$ cat src/rtl/detector_pkg.sv
// Shared constants for the detector event path.
// Event word layout and default block count.
package detector_pkg;

  localparam int EVT_BITS = 128;
  localparam int DEF_NBLK = 4;

  localparam int EVT_FRAME_LSB  = 120;
  localparam int EVT_FLAG_LSB   = 112;
  localparam int EVT_ID_LSB     = 96;
  localparam int EVT_ENERGY_LSB = 64;
  localparam int EVT_TIME_LSB   = 0;

  typedef logic [EVT_BITS-1:0] evt_word_t;

endpackage

$ cat src/rtl/detector_event_arbiter_rr_arbiter.sv
// Round-robin arbiter: searches from the slot after the
// last grant; pointer moves only on an accepted grant.
module rr_arbiter
  import detector_pkg::*;
#(
  parameter int N = DEF_NBLK,
  localparam int PW = (N > 1) ? $clog2(N) : 1
) (
  input  logic          clk,
  input  logic          rst,
  input  logic [N-1:0]  req,
  input  logic          advance,
  output logic [N-1:0]  grant,
  output logic [PW-1:0] gnt_idx,
  output logic          valid
);

  logic [PW-1:0] ptr;

  // First requester after the pointer, modulo N.
  always_comb begin
    int idx;
    logic [PW-1:0] j;
    idx     = 0;
    j       = '0;
    grant   = '0;
    gnt_idx = ptr;
    valid   = 1'b0;
    for (int k = 1; k <= N; k++) begin
      idx = (int'(ptr) + k) % N;
      j   = PW'(idx);
      if (!valid && req[j]) begin
        valid    = 1'b1;
        grant[j] = 1'b1;
        gnt_idx  = j;
      end
    end
  end

  // Pointer starts at N-1 so index 0 wins first.
  always_ff @(posedge clk or posedge rst) begin
    if (rst)
      ptr <= PW'(N - 1);
    else if (advance && valid)
      ptr <= gnt_idx;
  end

endmodule

$ cat src/rtl/detector_event_arbiter.sv
// Merges per-block event streams into one registered slot,
// with per-block accept/drop counters and stall OR.
module detector_event_arbiter
  import detector_pkg::*;
#(
  parameter int NBLK      = DEF_NBLK,
  parameter int DATA_BITS = EVT_BITS,
  parameter int CNT_BITS  = 16,
  localparam int SW = $clog2(NBLK)
) (
  input  logic                      clk,
  input  logic                      rst,
  input  logic [NBLK-1:0]           in_valid,
  output logic [NBLK-1:0]           in_ready,
  input  logic [NBLK*DATA_BITS-1:0] in_data,
  input  logic [NBLK-1:0]           blk_stall,
  input  logic [NBLK-1:0]           blk_enable,
  output logic                      out_valid,
  input  logic                      out_ready,
  output logic [DATA_BITS-1:0]      out_data,
  output logic [SW-1:0]             out_src,
  output logic                      stall_any,
  input  logic [SW-1:0]             cnt_sel,
  input  logic                      cnt_clear,
  output logic [CNT_BITS-1:0]       cnt_accepted,
  output logic [CNT_BITS-1:0]       cnt_dropped
);

  logic [NBLK-1:0]     grant;
  logic [SW-1:0]       gnt_idx;
  logic                gnt_vld;
  logic                slot_free;
  logic [NBLK-1:0]     acc_inc;
  logic [NBLK-1:0]     drop_inc;
  logic [CNT_BITS-1:0] cnt_acc  [NBLK];
  logic [CNT_BITS-1:0] cnt_drop [NBLK];

  rr_arbiter #(.N(NBLK)) u_rr (
    .clk     (clk),
    .rst     (rst),
    .req     (in_valid & blk_enable),
    .advance (slot_free),
    .grant   (grant),
    .gnt_idx (gnt_idx),
    .valid   (gnt_vld)
  );

  // Handshakes: granted block when the slot frees; disabled blocks always.
  always_comb begin
    slot_free = ~out_valid | out_ready;
    in_ready  = (grant & {NBLK{slot_free}}) | ~blk_enable;
    acc_inc   = grant & {NBLK{slot_free}};
    drop_inc  = in_valid & ~blk_enable;
  end

  // Output slot: reload on transfer, drain on accept, else hold.
  always_ff @(posedge clk or posedge rst) begin
    if (rst) begin
      out_valid <= 1'b0;
      out_data  <= '0;
      out_src   <= '0;
    end else if (gnt_vld && slot_free) begin
      out_valid <= 1'b1;
      out_data  <= in_data[int'(gnt_idx)*DATA_BITS +: DATA_BITS];
      out_src   <= gnt_idx;
    end else if (out_ready) begin
      out_valid <= 1'b0;
    end
  end

  // Registered stall OR for the time-tag hold line.
  always_ff @(posedge clk or posedge rst) begin
    if (rst)
      stall_any <= 1'b0;
    else
      stall_any <= |blk_stall;
  end

  // Saturating counters; clear beats a same-cycle increment.
  always_ff @(posedge clk or posedge rst) begin
    if (rst) begin
      for (int i = 0; i < NBLK; i++) begin
        cnt_acc[i]  <= '0;
        cnt_drop[i] <= '0;
      end
    end else begin
      for (int i = 0; i < NBLK; i++) begin
        if (cnt_clear) begin
          cnt_acc[i]  <= '0;
          cnt_drop[i] <= '0;
        end else begin
          if (acc_inc[i] && cnt_acc[i] != '1)
            cnt_acc[i] <= cnt_acc[i] + 1'b1;
          if (drop_inc[i] && cnt_drop[i] != '1)
            cnt_drop[i] <= cnt_drop[i] + 1'b1;
        end
      end
    end
  end

  // Counter readout mux.
  always_comb begin
    cnt_accepted = cnt_acc[cnt_sel];
    cnt_dropped  = cnt_drop[cnt_sel];
  end

endmodule

$ cat config.mk
export PLATFORM = asap7
export DESIGN_NAME = detector_event_arbiter
export DESIGN_NICKNAME = d
export VERILOG_FILES = /design/src/rtl/detector_pkg.sv /design/src/rtl/detector_event_arbiter_rr_arbiter.sv /design/src/rtl/detector_event_arbiter.sv
export SDC_FILE = /design/constraint.sdc
export NUM_CORES = 1
export LEC_CHECK = 0
export ABC_AREA = 1
export ABC_CLOCK_PERIOD_IN_PS = 1690
export BUFFER_PORTS_ARGS = -buffer_cell BUFx2_ASAP7_75t_R
export CAP_MARGIN = 15
export CORE_MARGIN = 1
export CORE_UTILIZATION = 35
export CORNER = WC
export CTS_CLUSTER_DIAMETER = 5
export DETAILED_ROUTE_END_ITERATION = 7
export GPL_ROUTABILITY_DRIVEN = 0
export PLACE_DENSITY_LB_ADDON = 0.25
export SYNTH_ARGS = -nofsm -noshare
export SYNTH_HDL_FRONTEND = slang
export SYNTH_SLANG_ARGS = --single-unit
$ cat constraint.sdc
# times in ps, capacitances in fF
create_clock -name clk -period 1690 [get_ports clk]
set_clock_uncertainty 5 [all_clocks]
set_input_delay 253.5 -clock clk [delete_from_list [all_inputs] [get_ports clk]]
set_output_delay 253.5 -clock clk [all_outputs]
set_load 5 [all_outputs]
==> flow_metrics.py <==
metrics = {
    "sta": {
        "setup_viol": 0,
        "max_slew_margin_pct": -0.881,
        "drv_slew": 10,
        "clock.fmax_mhz": 964,
        "finalHoldViolations": 0,
        "fin_tns_setup_ps": 0,
        "worst_slew_pin_slew_ps": 323,
        "rsz0062_at_grt": "no",
        "period_needed_ps": 1037,
        "timing.final.crit_share_pct": 61.4,
    },
    "synthesis": {
        "syn_avg_cell_area_um2": 0.118,
        "synth_flop_cell": "DFFASRHQNx1",
        "ys_seq_area_share_pct": 29.4,
        "ys_seq_elements": 262,
        "netlist_area_um2": 337,
        "yosysWarningCount": 1,
        "ys_types": 38,
        "ys_async_sr_fraction_pct": 100,
        "synthCells": 2849,
    },
    "power_and_ir_drop": {
        "p_leak_nw": 4560,
        "swShare_pct": 47.8,
        "p_int_mw": 0.924,
        "switching_power_mw": 0.850,
        "peakVddDrop_mv": 3.35,
        "p_clk_share_pct": 21.6,
        "cellPowerDensity_mw_per_mm2": 4160,
        "seq_power_share_pct": 12.2,
        "finalPower_mw": 1.78,
        "share_comb_of_total_power_pct": 66.2,
    },
    "clock_network": {
        "clk_pin_slew_ps": 13,
        "clk_latency_ps": 144,
        "cts-root-buf": "BUFx8",
        "cts_hold_buf": 0,
        "cts_tree": "built",
        "cts.htree.levels": 3,
        "clk_path_buf_depth": 3,
        "cts_inserted_buffers": 77,
        "cts_setup_buffers": 0,
        "cts-resized-gates": 0,
        "cts_sinks": 262,
    },
    "cells_and_area": {
        "fin_cells": 4071,
        "diodes": 0,
        "final_cell_mix": "BUFx2, AOI21x1, INVx1",
        "area_delta_synth_final_pct": 26.7,
        "fin_area_um2": 427,
        "fin_util_pct": 44.8,
        "nets": 4259,
        "layout-drive-gt1-share_pct": 36.2,
        "layout_commonest_cell": "BUFx2",
    },
    "floorplanning": {
        "die-height_um": 33.0,
        "io_pins": 698,
        "coreArea_um2": 954,
        "die_x_um": 33.0,
        "rows": 114,
        "dieArea_mm2": 0.00109,
        "start_util_pct": 35.4,
    },
    "flow_run": {
        "cap_violations": 0,
    },
    "detailed_routing": {
        "via_per_inst": 6.98,
        "wl_m2_um": 3630,
        "detail_route.wl_per_cell_um": 2.66,
        "drtIter0Drc": 483,
        "ant_nets": 0,
        "num_vias": 28400,
        "wl_m3_um": 4800,
        "drt_pass1_iterations": 4,
        "drt-total-wl_um": 10800,
        "drc": 0,
        "m4_length_um": 1470,
    },
    "grt": {
        "grt_pass1_wl_um": 15700,
        "grt_pass1_vias": 26200,
        "gr-total-overflow": 0,
        "grt_start_max_net_pins": 129,
        "grt_use_total_pct": 11.8,
    },
    "setup_path": {
        "required_ps": 1432,
        "cp-start-kind": "register",
        "rr_endpoint": "out_data[45]",
        "worst-r2r-setup-slack_ps": 676,
        "critical_path_class": "reg2out",
        "critical_path_arrival_ps": 779,
        "reg2reg_depth": 15,
        "cp_max_fo": 14,
        "worstReg2RegStart": "u_rr.ptr[0]",
        "endpoint_kind": "output pin",
    },
    "place": {
        "dpl.hpwl_um": 8490,
        "placedCellCount": 3936,
        "post_dp_cell_area_um2": 396,
        "io_buffers": 697,
    },
    "outcome": {
        "status": "finished, violations left",
        "violations": "max-slew violations",
    },
    "min_path": {
        "min_path_type": "reg2reg",
        "hold_end": "cnt_drop[25]",
        "min_path_cells": 1,
        "hold_start": "cnt_drop[25]",
    },
}
==> registers in the layout (all words and copies together) (netlist names) <==
register   flops
stall_any      1
cnt_drop      64
out_valid      1
out_data     128
u_rr.ptr       2
cnt_acc       64
out_src        2
==> cell families (layout without fill, tap and decap cells) <==
group | Yosys count | in the layout | synth area share [%]
DFF | 262 | 262 | 29.4
AOI/OAI and AO/OA | 859 | 859 | 28.1
and+or+nand+nor | 1183 | 1183 | 32.0
other | 1 | 262 | 0.0130
xor gates and xnor gates | 36 | 36 | 1.72
buffers and inverters | 508 | 1183 | 8.73
==> how the worst max path moves through the flow <==
| stage | start | slack (ps) | end | cells past startpoint |
|---|---|---|---|---|
| CTS | u_rr.ptr[0] | 634 | in_ready[0] | 11 |
| finish | u_rr.ptr[0] | 653 | in_ready[0] | 11 |
| floorplan | rst | 634 | u_rr.ptr[0] | 1 |
| detailed placement | blk_enable[3] | 627 | out_data[45] | 14 |
| global route | u_rr.ptr[0] | 612 | in_ready[0] | 11 |
| global placement | blk_enable[3] | 630 | out_data[55] | 14 |
==> stage by stage <==
stage	setup slack, ps	hold slack [ps]
final	653	77.7
after global routing	612	84.7
after CTS	634	77.1
after detailed placement	627	77.0
after global placement	630	76.5
after floorplan	634	74.4
==> critical path, cell delays in order, from the launching register on <==
cell	delay [ps]
DFFASRHQNx1	76
BUFx2	85
INVx4	56
NAND2x2	47
OAI22x1	40
NOR2x2	51
INVx3	40
NAND3x1	37
NAND2x1	19
OAI21x1	99
NAND2x1	29
BUFx2	52
==> layout make-up <==
cell class                      instances  area (um2)
Timing Repair Buffer                  735        54.7
Tap cell                              286        8.34
Clock inverter                         23        2.45
Tie cell                              262        11.5
Clock buffer                          112        28.6
Sequential cell                       262        99.3
Fill cell                            5141         527
Inverter                              313        14.0
Multi-Input combinational cell       2078         209
==> power by group through the flow <==
stage	registers (mW)	logic [mW]	clock network (mW)
floorplan	0.211	1.02	0
global placement	0.218	1.17	0
detailed placement	0.218	1.18	0
CTS	0.217	1.18	0.388
global route	0.220	1.24	0.397
finish	0.217	1.18	0.384
==> layer usage <==
metal	share of wire [%]	GRT usage, %
M4	14	6.99
M2	34	24.2
M6	0.16	0.171
M7	0.15	0.149
M5	8.2	5.49
M3	44	21.8
==> cell usage after synthesis, types with 2 or more instances <==
cell / count / area, um2
INVx1: 307 / 13.4
BUFx2: 135 / 9.84
OR2x2: 130 / 11.4
AND2x2: 291 / 25.5
AOI21x1: 462 / 53.9
OR4x1: 5 / 0.510
OAI21x1: 181 / 21.1
AND5x1: 2 / 0.233
AND4x1: 8 / 0.816
OA21x2: 23 / 2.35
BUFx5: 2 / 0.233
NAND2x1: 241 / 21.1
BUFx3: 50 / 4.37
NOR2x2: 2 / 0.292
AO21x1: 186 / 16.3
NOR3x1: 14 / 2.25
OR3x1: 6 / 0.525
NOR2x1: 263 / 23.0
INVx3: 2 / 0.146
AOI211x1: 3 / 0.525
INVx2: 3 / 0.175
BUFx6f: 4 / 0.583
XOR2x2: 35 / 5.61
NAND3x1: 32 / 5.13
BUFx4: 2 / 0.204
NAND2x2: 10 / 1.46
DFFASRHQNx1: 262 / 99.3
AND3x1: 178 / 15.6
Note: power is estimated with default switching activity, not from simulation.
